<file path="config.mk">
export PLATFORM = ihp-sg13g2
export DESIGN_NAME = data_memory_arbiter
export DESIGN_NICKNAME = d
export VERILOG_FILES = /design/src/rtl/data_memory_arbiter.sv
export SDC_FILE = /design/constraint.sdc
export NUM_CORES = 1
export LEC_CHECK = 0
export BUFFER_PORTS_ARGS = -buffer_cell sg13g2_buf_2
export CORE_UTILIZATION = 51
export DETAILED_ROUTE_END_ITERATION = 6
export PLACE_DENSITY_LB_ADDON = 0.2
export SYNTH_ARGS = -nofsm -noshare
export SYNTH_HDL_FRONTEND = slang
export SYNTH_SLANG_ARGS = --single-unit
</file>
<file path="constraint.sdc">
create_clock -name clock -period 3.2 [get_ports clock]
set_input_delay 0.64 -clock clock [delete_from_list [all_inputs] [get_ports clock]]
set_output_delay 0.64 -clock clock [all_outputs]
set_load 0.01 [all_outputs]
</file>
<file path="src/rtl/data_memory_arbiter.sv">
// Shares one single-port data memory between the core (priority) and DMA, with a core-streak cap.
// Grant is combinational, read/error response is registered one cycle later; the loser simply sees gnt=0 and holds.
module data_memory_arbiter #(
    parameter int DEPTH           = 1024,
    parameter int MAX_CORE_STREAK = 4
) (
    input  logic        clock,
    input  logic        reset,
    input  logic        c_req,
    input  logic        c_we,
    input  logic [31:0] c_addr,
    input  logic [31:0] c_wdata,
    output logic        c_gnt,
    output logic        c_rvalid,
    output logic [31:0] c_rdata,
    output logic        c_err,
    input  logic        d_req,
    input  logic        d_we,
    input  logic [31:0] d_addr,
    input  logic [31:0] d_wdata,
    output logic        d_gnt,
    output logic        d_rvalid,
    output logic [31:0] d_rdata,
    output logic        d_err,
    output logic        memoryReadEnable,
    output logic        memoryWriteEnable,
    output logic [31:0] memoryAddress,
    output logic [31:0] writeData,
    input  logic [31:0] readData
);

    localparam int          SW        = $clog2(MAX_CORE_STREAK + 1);
    localparam logic [31:0] DEPTH_W   = 32'(DEPTH);
    localparam logic [SW-1:0] STREAK_MAX = SW'(MAX_CORE_STREAK);

    logic [SW-1:0] r_streak;
    logic          r_c_rvalid, r_c_err, r_d_rvalid, r_d_err;
    logic [31:0]   r_c_rdata, r_d_rdata;

    logic          w_dma_turn;
    logic          w_c_win, w_d_win;
    logic          w_c_in_range, w_d_in_range;
    logic          w_sel_we, w_sel_in_range;
    logic [31:0]   w_sel_addr, w_sel_wdata;

    assign w_c_in_range = (c_addr < DEPTH_W);
    assign w_d_in_range = (d_addr < DEPTH_W);

    // DMA overrides core priority only once the core has won MAX_CORE_STREAK times in a row.
    assign w_dma_turn = (r_streak == STREAK_MAX);
    assign w_c_win    = !reset && c_req && (!d_req || !w_dma_turn);
    assign w_d_win    = !reset && d_req && (!c_req ||  w_dma_turn);

    assign c_gnt = w_c_win;
    assign d_gnt = w_d_win;

    always_comb begin
        w_sel_we       = 1'b0;
        w_sel_in_range = 1'b0;
        w_sel_addr     = '0;
        w_sel_wdata    = '0;
        if (w_c_win) begin
            w_sel_we       = c_we;
            w_sel_in_range = w_c_in_range;
            w_sel_addr     = c_addr;
            w_sel_wdata    = c_wdata;
        end else if (w_d_win) begin
            w_sel_we       = d_we;
            w_sel_in_range = w_d_in_range;
            w_sel_addr     = d_addr;
            w_sel_wdata    = d_wdata;
        end
    end

    assign memoryReadEnable  = (w_c_win || w_d_win) && !w_sel_we && w_sel_in_range;
    assign memoryWriteEnable = (w_c_win || w_d_win) &&  w_sel_we && w_sel_in_range;
    assign memoryAddress     = w_sel_addr;
    assign writeData         = w_sel_wdata;

    always_ff @(posedge clock) begin
        if (reset) begin
            r_streak <= '0;
        end else if (w_d_win || !d_req) begin
            r_streak <= '0;
        end else if (w_c_win && (r_streak != STREAK_MAX)) begin
            r_streak <= r_streak + 1'b1;
        end
    end

    // Out-of-range reads still return rvalid with zero data so a stalled load can retire.
    always_ff @(posedge clock) begin
        if (reset) begin
            r_c_rvalid <= 1'b0;
            r_c_err    <= 1'b0;
            r_c_rdata  <= '0;
            r_d_rvalid <= 1'b0;
            r_d_err    <= 1'b0;
            r_d_rdata  <= '0;
        end else begin
            r_c_rvalid <= w_c_win && !c_we;
            r_c_err    <= w_c_win && !w_c_in_range;
            r_d_rvalid <= w_d_win && !d_we;
            r_d_err    <= w_d_win && !w_d_in_range;
            if (w_c_win && !c_we) begin
                r_c_rdata <= w_c_in_range ? readData : 32'h0;
            end
            if (w_d_win && !d_we) begin
                r_d_rdata <= w_d_in_range ? readData : 32'h0;
            end
        end
    end

    assign c_rvalid = r_c_rvalid;
    assign c_err    = r_c_err;
    assign c_rdata  = r_c_rdata;
    assign d_rvalid = r_d_rvalid;
    assign d_err    = r_d_err;
    assign d_rdata  = r_d_rdata;

endmodule

</file>
* Yosys cells after proc, flatten, opt, wreduce, memory -nomap -nowiden
Cells that the tools add are included.
Storage, ports and cells: bits in registers 71, bits in latches 0, bits in writable memories 0, bits in read-only memories 0, input port bits 166, output and inout port bits 136, logic and storage cells 49, memories kept 0
Operators by class: add/sub/neg operators 1, multiply operators 0, divide/modulo/power cells 0, magnitude comparators 2, equal/unequal tests 2, shifts and indexed selects 0, multiplexer cells 10, bitwise gates (word level) 0, reductions and logical operators 27
Operator list (count):
- 32-bit two-way mux | 6
- 32-bit by 11-bit less-than comparator with 1-bit output (second input constant) | 2
- 1-bit logical AND | 13
- 1-bit zero test | 9
- 1-bit logical OR | 4
- 1-bit two-way mux | 4
- 3-bit by 1-bit adder with 3-bit output (second input constant) | 1
- 3-bit == test (second input constant) | 1
- 3-bit inequality test (second input constant) | 1
- 2-bit OR reduction | 1

* Depth between registers and ports, before layout
Gate-level depths: netlist (run 1).
word-level depth 8, depth in mapped cells 9, gate-level depth less buffers 5

* Least setup slack after synthesis (run 1)
Ideal clock, no wire load.
kind input port to output port, from input reset, to output memoryReadEnable, arrival time 1.362 ns, required time 2.560 ns, slack 1.198 ns, stages 8, buffers on the path 3, path through buf_4 nand2b_1 a21o_1 buf_4 inv_8 buf_8 nand3_1 a221oi_1
Between the ends: word-level cells in the longest chain between the ends 8, elaborated cells on any way between the ends 13, classes of those cells 4 x mux; 9 x reduce/logical
Ends and longest elaborated chain:
- from (decl) | RTL line 8 | input logic reset,
- 1-bit zero test (*) | RTL line 51, 52
- 1-bit logical AND (2 in a row) | RTL line 52 | assign w_d_win = !reset && d_req && (!c_req || w_dma_turn);
- 1-bit two-way mux | RTL line 67 | end else if (w_d_win) begin
- 1-bit two-way mux | RTL line 62 | if (w_c_win) begin
- 1-bit zero test | RTL line 75 | assign memoryReadEnable = (w_c_win || w_d_win) && !w_sel_we && w_sel_in_range;
- 1-bit logical AND | RTL line 75
- 1-bit logical AND (*) | RTL line 75
- to (decl) | RTL line 25 | output logic memoryReadEnable,
Every way passes the cells marked *; elsewhere a longest branch is shown, timed or not.

* Worst setup path after layout (run 1)
from input c_req, to output memoryAddress[18]
Between the ends: word-level cells in the longest chain between the ends 5, elaborated cells on any way between the ends 7, classes of those cells 2 x mux; 5 x reduce/logical
Ends and longest elaborated chain:
- from (decl) | RTL line 9 | input logic c_req,
- 1-bit zero test | RTL line 52
- 1-bit logical OR | RTL line 52
- 1-bit logical AND | RTL line 52
- 32-bit two-way mux | RTL line 67
- 32-bit two-way mux (*) | RTL line 62
- to (decl) | RTL line 27 | output logic [31:0] memoryAddress,
Marks and branches as above.

==> results of run 1 <==
-- metrics by stage --
step	power (mW)	util	hold WS (ns)	setup slack, ns
finish	2.09	0.745	0.356	0.731
detailed placement	1.46	0.718	0.344	0.762
global placement	1.46	0.718	0.320	0.841
floorplan	1.33	-	0.287	1.20
global route	2.15	0.745	0.378	0.605
CTS	2.09	0.745	0.352	0.758
-- report_power, final --
group	internal, mW	switching [mW]
Sequential	1.20	0.000876
Combinational	0.106	0.145
Clock	0.385	0.246
-- critical path, delay by kind of cell --
kind	cells	cell delay, ns
buffers and inverters	6	0.73
AND/OR/NAND/NOR	1	0.15
AO/OA/AOI/OAI	2	0.31
-- final cells by class --
| cell class | instances | area (um^2) |
|---|---|---|
| Clock buffer | 17 | 392 |
| Fill cell | 780 | 4110 |
| Sequential cell | 71 | 3480 |
| Inverter | 70 | 394 |
| Tie cell | 71 | 515 |
| Timing Repair Buffer | 375 | 3270 |
| Multi-Input combinational cell | 429 | 3900 |
| Clock inverter | 9 | 49.0 |
-- cells by family (layout without fill, tap and decap cells) --
family,after synthesis,after routing
xor gates and xnor gates,1,1
DFF,71,71
buffers and inverters,129,471
and+or+nand+nor,227,227
AOI/OAI and AO/OA,200,200
muxes,1,1
other,1,71
-- layout by cell type (no fill, tap or decap), drive strengths merged --
cell type  Yosys  routed
a21o           2       2
a21oi          3       3
a221oi         1       1
and2           1       1
and4           2       2
buf           59     392
dfrbpq        71      71
inv           70      79
mux2           1       1
nand2         68      68
nand2b         2       2
nand3         66      66
nand4          2       2
nor2           4       4
nor2b         68      68
nor3           3       3
nor4           8       8
o21ai        194     194
or2            1       1
or4            2       2
tiehi          1      71
xnor2          1       1
-- worst paths after layout --
| kind | start | to | depth (start not counted) |
|---|---|---|---|
| hold reg to reg | r_streak[2] | r_streak[2] | 2 |
| setup reg to reg | r_streak[2] | c_rdata[12] | 7 |
| hold / removal | r_streak[2] | r_streak[2] | 2 |
| setup / recovery | c_req | memoryAddress[18] | 9 |
-- per-layer routing --
layer,vias to the layer above,routed length [um],global-route usage,part of all wire
Metal3,213,12000,0.209,0.45
Metal1,2887,-,-,-
Metal2,2478,13500,0.327,0.51
Metal5,-,0,0,0
Metal4,0,1130,0.00152,0.043
-- sequential cells by signal, summed over array words and instances, names as in the netlist --
register  flops
d_err         1
c_rdata      32
d_rdata      32
c_rvalid      1
d_rvalid      1
r_streak      3
c_err         1
==> results.json, run 1 <==
{
  "yosys_warnings": 1,
  "grt_antenna_before_repair": 0,
  "critPathKind": "input pin to output pin",
  "cp-start-kind": "input pin",
  "rows": 33,
  "grt_pass1_vias": 5673,
  "vias_per_cell": 5.35,
  "yosysUniqueCellTypes": 31,
  "skew_ns": 0.00172,
  "post_drt_wl_per_cell_um": 25.5,
  "stdcell_count": 1042,
  "cp_cell_sequence": "buf_2 -> inv_1 -> a21o_1 -> nand2_2 -> buf_2 -> buf_1 -> buf_1 -> o21ai_1 -> buf_2",
  "pin_count": 302,
  "cts-hold-fix-buffers": 0,
  "fin_crit_sh": 0.772,
  "synth.top_cell.area_share": 0.407,
  "gp_congestion": 0.670,
  "reg2reg_setup_slack_ns": 1.68,
  "tap_cells": 0,
  "hold_viol_final": 0,
  "globalRouteOverflowTotal": 0,
  "antenna_cells": 0,
  "end_kind": "output pin",
  "drtAntennaViolNets": 0,
  "layout-drive-gt1-share": 0.318,
  "p_leak_nw": 333,
  "synth-xor-area-share": 0.00170,
  "post_cts_resized": 0,
  "final.min_clock_period_ns": 2.47,
  "violations": "fanout limit",
  "synth_ff_type": "dfrbpq_1",
  "synth-simple-area-share": 0.238,
  "syn_avg_cell_area_um2": 13.6,
  "grt_usage": 0.131,
  "finalSetupViolations": 0,
  "final_nets": 1201,
  "syn_to_final_growth_pct": 40.3,
  "dp_hpwl_um": 22700,
  "core_um2": 16100,
  "die_h_um": 165,
  "cts_tree": "done",
  "cts-root-buf": "buf_4",
  "drv_fanout": 1,
  "routed_wl_um": 26600,
  "worstPathArrival_ns": 1.83,
  "slowest_stage": "a21o_1",
  "insertion_delay_ns": 0.33,
  "die_w_um": 165,
  "drt_iter0_markers": 439,
  "synth_comb_area_leader": "simple AND/OR/NAND/NOR gates",
  "finalSetupTns_ns": 0,
  "synth.most_common_cell": "o21ai_1",
  "clockBufferDepth": 2,
  "synthTopCellsByCount": "o21ai_1 (194), dfrbpq_1 (71), inv_1 (69)",
  "cpPeakStageDelay_ns": 0.18,
  "grt_max_degree": 17,
  "max_clock_freq_ghz": 0.405,
  "dp_cells": 1016,
  "synth_area_leader_cell": "dfrbpq_1",
  "htree_levels": 4,
  "port_buffers": 301,
  "grt_pass1_wl_um": 39800,
  "vdd_ir_drop_max_mv": 3.42,
  "cts_buffers": 17,
  "ys_seq_area_frac": 0.407,
  "syn-instance-count": 630,
  "crit_fanout": 8,
  "cp.required_ns": 2.56,
  "p_per_area_nw_per_um2": 174,
  "muxShareOfSynthArea": 0.00212,
  "synth_compound_area_frac": 0.214,
  "status": "finished with violations",
  "min_path_type": "flop to flop",
  "syn_area_um2": 8550,
  "die_area_um2": 27100,
  "vias": 5578,
  "dr.pass1.iters": 4,
  "post_cts.repair.setup_buffers": 0,
  "drc": 0,
  "maxCapViolCount": 0,
  "crit_top_cell": "buf_2",
  "fin_area_um2": 12000,
  "worst_pin_slew_ns": 0.291,
  "dpl_cell_area_um2": 11600,
  "start_util": 0.531,
  "clk_pin_slew_ns": 0.03,
  "drv_slew": 0,
  "ys_top_cells_by_area": "dfrbpq_1 (41%), o21ai_1 (21%), nand3_1 (7.0%)",
  "rsz0062_at_grt": "no",
  "slew_headroom": 0.884,
  "synth_seq_cells": 71,
  "cts.sinks": 71
}
No activity file was read; power rests on OpenSTA's default activity.
==> inputs of run 2 (changes only) <==
- CORE_UTILIZATION: 51 -> 47
- clock period: 3.2 -> 2.4 ns (I/O delays scaled with it)
==> run 2 against run 1 <==
Net effect: the flow still finishes with violations (fanout limit); non-clock buffer count is 5 higher; design area is 0.32% higher; register-to-register slack worse by 0.89 ns; cell count is 0.48% higher; critical path depth is 2 lower; largest power group unchanged; highest routed layer unchanged.
==> results.json, run 2 (synthesized netlist as in run 1, its figures left out) <==
{
  "routed_wl_um": 26600,
  "syn_to_final_growth_pct": 40.7,
  "clk_pin_slew_ns": 0.03,
  "cpPeakStageDelay_ns": 0.22,
  "swShare": 0.188,
  "drc": 0,
  "cp.required_ns": 1.92,
  "dr.pass1.iters": 4,
  "rsz0062_at_grt": "no",
  "slowest_stage": "a21o_1",
  "drtAntennaViolNets": 0,
  "drv_fanout": 1,
  "pin_count": 302,
  "min_path_type": "input pin to flop",
  "critical_path.top_delay_family": "buffers and inverters",
  "finalSetupTns_ns": 0,
  "worst_r2r_startpoint": "r_streak[2]",
  "fin_area_um2": 12000,
  "die_w_um": 170,
  "status": "finished with violations",
  "rows": 35,
  "worst_pin_slew_ns": 0.317,
  "holdPathStages": 3,
  "use_metal2": 0.286,
  "critPathKind": "flop to output pin",
  "max_clock_freq_ghz": 0.472,
  "final.min_clock_period_ns": 2.12,
  "p_seq_frac": 0.577,
  "skew_ns": 0.00316,
  "cp_cell_sequence": "nor2b_2 -> a21o_1 -> nand2_2 -> buf_1 -> buf_1 -> o21ai_1 -> buf_2",
  "clockBufferDepth": 2,
  "final_common_cell": "buf_2",
  "p_per_area_nw_per_um2": 231,
  "drv_slew": 0,
  "grt_pass1_vias": 5817,
  "dp_hpwl_um": 22600,
  "globalRouteOverflowTotal": 0,
  "dp_cells": 1021,
  "crit_buf_inv": 3,
  "cp-start-kind": "flop",
  "grt_pass1_wl_um": 39700,
  "r2r_cells": 9,
  "layout-drive-gt1-share": 0.317,
  "port_buffers": 301,
  "post_cts.repair.setup_buffers": 0,
  "slew_headroom": 0.874,
  "r2r-end": "c_rdata[22]",
  "p_leak_nw": 417,
  "htree_levels": 4,
  "vias": 5526,
  "final.setup.worst_slack_ns": 0.280,
  "post_drt_wl_per_cell_um": 25.4,
  "clkPwrFrac": 0.303,
  "cts_tree": "done",
  "worstPathArrival_ns": 1.64,
  "insertion_delay_ns": 0.33,
  "die_area_um2": 28900,
  "p_sw_mw": 0.523,
  "use_metal4": 0.00253,
  "p_int_mw": 2.26,
  "stdcell_count": 1047,
  "grtUsagemetal3": 0.214,
  "end_kind": "output pin",
  "hold_path_end": "d_rdata[29]",
  "min-delay-start": "readData[29]",
  "cts.sinks": 71,
  "cts_buffers": 17,
  "cts-root-buf": "buf_4",
  "violations": "fanout limit",
  "grt_most_used_layer": "Metal2",
  "antenna_cells": 0,
  "reg2reg_setup_slack_ns": 0.79,
  "mostFrequentLayoutCells": "buf_2 (304), o21ai_1 (194), inv_1 (78)",
  "grt_antenna_before_repair": 0,
  "grt_usage": 0.124,
  "tap_cells": 0,
  "start_util": 0.481,
  "fin_crit_sh": 0.883,
  "pre_cts_slack_ns": 0.403,
  "gp_congestion": 0.692,
  "vdd_ir_drop_max_mv": 3.28,
  "grt_max_degree": 17,
  "core_um2": 17800,
  "hold_viol_final": 0,
  "drt_iter0_markers": 326,
  "post_cts_resized": 0,
  "vias_per_cell": 5.28,
  "maxCapViolCount": 0,
  "crit_top_cell": "buf_1",
  "cts-hold-fix-buffers": 0,
  "finalSetupViolations": 0,
  "final_nets": 1206,
  "power_frac_comb": 0.121,
  "crit_fanout": 8,
  "dpl_cell_area_um2": 11600,
  "die_h_um": 170
}
run 2: area by class of cell:
cell class,count,area [um^2]
clock inverters,9,49.0
repair buffers,380,3310
fillers,987,5740
inverters,70,394
multi-input cells,429,3900
flip-flops and latches,71,3480
clock buffers,17,392
tie cells,71,515
run 2: metal layers:
layer / part of all wire / routed length, um
Metal2: 0.47 / 12500
Metal3: 0.49 / 13000
Metal4: 0.041 / 1090
Metal5: 0 / 0
run 2: per-stage QoR:
| step | hold WS [ns] | utilization | power (mW) |
|---|---|---|---|
| after floorplan | 0.287 | - | 1.78 |
| after global placement | 0.318 | 0.652 | 1.95 |
| after detailed placement | 0.320 | 0.652 | 1.95 |
| after CTS | 0.318 | 0.677 | 2.79 |
| after global routing | 0.303 | 0.677 | 2.88 |
| final | 0.330 | 0.677 | 2.78 |
run 2: power by group through the flow:
stage,logic (mW),registers [mW],clock network [mW]
floorplan,0.157,1.62,0
global placement,0.326,1.62,0
detailed placement,0.329,1.62,0
CTS,0.330,1.60,0.857
global route,0.368,1.60,0.910
finish,0.336,1.60,0.843
run 2: worst max path at each step:
stage | start | end | slack (ns) | cells after the start
finish | r_streak[2] | memoryAddress[8] | 0.28 | 7
global route | r_streak[2] | writeData[14] | 0.13 | 7
CTS | r_streak[2] | writeData[14] | 0.26 | 7
detailed placement | reset | writeData[0] | 0.40 | 9
global placement | reset | memoryAddress[14] | 0.44 | 9
floorplan | reset | memoryReadEnable | 0.72 | 8
run 2: worst min-delay path, stage by stage:
cell and delay, ns:
buf_2 0.06, nand3_1 0.04, o21ai_1 0.05
==> inputs of run 3 (changes only) <==
- BUFFER_PORTS_ARGS: -buffer_cell sg13g2_buf_2 -> -buffer_cell sg13g2_buf_4
==> run 3 against run 2 <==
Net effect: the flow still finishes with violations (fanout limit); worst hold slack lost 0.012 ns; via count grew 2.3%; global-route usage rose by 1.0 points; sequential share of layout area shrank 3.4 points; critical endpoint is now memoryAddress[28]; largest cell class is now buffers.
==> results.json, run 3 (synthesized netlist as in run 1, its figures left out) <==
{
  "vdd_ir_drop_max_mv": 9.88,
  "cts-hold-fix-buffers": 0,
  "utilization": 0.768,
  "stdcell_count": 1045,
  "wl_metal4_um": 966,
  "final-seq-area_um2": 3480,
  "worstPathArrival_ns": 1.73,
  "clk_pin_slew_ns": 0.04,
  "tap_cells": 0,
  "min_path_type": "input pin to flop",
  "grt_antenna_before_repair": 0,
  "die_area_um2": 28900,
  "crit_fanout": 8,
  "post_drt_wl_per_cell_um": 27.5,
  "dpl_cell_area_um2": 13200,
  "cpPeakStageDelay_ns": 0.24,
  "start_util": 0.481,
  "die_w_um": 170,
  "cts_tree": "done",
  "drt_iter0_markers": 359,
  "drv_fanout": 1,
  "drc": 0,
  "cp.required_ns": 1.92,
  "gp_congestion": 0.699,
  "slowest_stage": "a21o_1",
  "pin_count": 302,
  "cp_cell_sequence": "nor2b_2 -> a21o_1 -> nand2_2 -> buf_1 -> buf_1 -> o21ai_1 -> buf_4",
  "routed_wl_um": 28700,
  "fill_cells": 792,
  "dp_cells": 1019,
  "drtAntennaViolNets": 0,
  "holdPathStages": 3,
  "skew_ns": 0.00424,
  "cts_buffers": 17,
  "final_common_cell": "buf_4",
  "vias_per_cell": 5.41,
  "htree_levels": 4,
  "dr_wl_metal3_um": 13700,
  "r2r_cells": 8,
  "maxCapViolCount": 0,
  "cts-root-buf": "buf_4",
  "grt_pass1_wl_um": 42700,
  "finalSetupViolations": 0,
  "end_kind": "output pin",
  "insertion_delay_ns": 0.34,
  "fin_crit_sh": 0.920,
  "post_cts_resized": 0,
  "core_um2": 17800,
  "cp-start-kind": "flop",
  "fin_area_um2": 13700,
  "final.min_clock_period_ns": 2.21,
  "antenna_cells": 0,
  "layout-drive-gt1-share": 0.317,
  "mostFrequentLayoutCells": "buf_4 (302), o21ai_1 (194), inv_1 (78)",
  "status": "finished with violations",
  "p_per_area_nw_per_um2": 211,
  "multi_input_area_um2": 3900,
  "hold_slack_ns": 0.318,
  "drv_slew": 0,
  "final_nets": 1204,
  "max_clock_freq_ghz": 0.453,
  "rsz0062_at_grt": "no",
  "post_cts.repair.setup_buffers": 0,
  "dp_hpwl_um": 24800,
  "vias": 5654,
  "syn_to_final_growth_pct": 59.7,
  "hold_viol_final": 0,
  "clockBufferDepth": 2,
  "cts.sinks": 71,
  "grt_pass1_vias": 5860,
  "crit_top_cell": "buf_1",
  "grt_usage": 0.134,
  "wl_metal2_um": 14000,
  "slew_headroom": 0.847,
  "rows": 35,
  "finalSetupTns_ns": 0,
  "port_buffers": 301,
  "p_leak_nw": 384,
  "worst_pin_slew_ns": 0.384,
  "grt_max_degree": 17,
  "critPathKind": "flop to output pin",
  "violations": "fanout limit",
  "globalRouteOverflowTotal": 0,
  "dr.pass1.iters": 4,
  "die_h_um": 170
}
## run 3: stage by stage
| stage | worst slack [ns] | total power [mW] |
|---|---|---|
| 6_report | 0.192 | 2.89 |
| 5_1_grt | 0.0769 | 2.98 |
| 4_1_cts | 0.217 | 2.89 |
| 3_5_place_dp | 0.368 | 2.04 |
| 3_3_place_gp | 0.443 | 2.03 |
| 2_1_floorplan | 0.718 | 1.78 |
## run 3: area by class of cell
cell class | instances | share of cell area
Timing Repair Buffer | 378 | 0.361
Multi-Input combinational cell | 429 | 0.285
Sequential cell | 71 | 0.255
Tie cell | 71 | 0.0377
Inverter | 70 | 0.0288
Clock buffer | 17 | 0.0287
Clock inverter | 9 | 0.00359
## run 3: critical path, delay by kind of cell, from the launching register on
kind	cells	cell delay (ns)
AOI/OAI and AO/OA	2	0.42
DFF	1	0.20
and+or+nand+nor	2	0.30
buffers and inverters	3	0.47
## run 3: routing by layer
layer / share of wire / GRT usage
Metal2: 0.49 / 0.322
Metal3: 0.48 / 0.220
Metal4: 0.034 / 0.00554
Metal5: 0.0036 / 0
## run 3: power breakdown
group / internal [mW] / switching (mW)
combinational: 0.227 / 0.201
sequential: 1.60 / 0.00124
clock: 0.514 / 0.339
total: 2.34 / 0.542
## run 3: path summary, 6_finish.rpt
kind,from,endpoint,slack (ns)
worst max register to register,r_streak[2],c_rdata[16],0.66
worst max-delay path,r_streak[2],memoryAddress[28],0.19
worst min-delay path,readData[16],d_rdata[16],0.32
worst min register to register,r_streak[0],r_streak[0],0.34
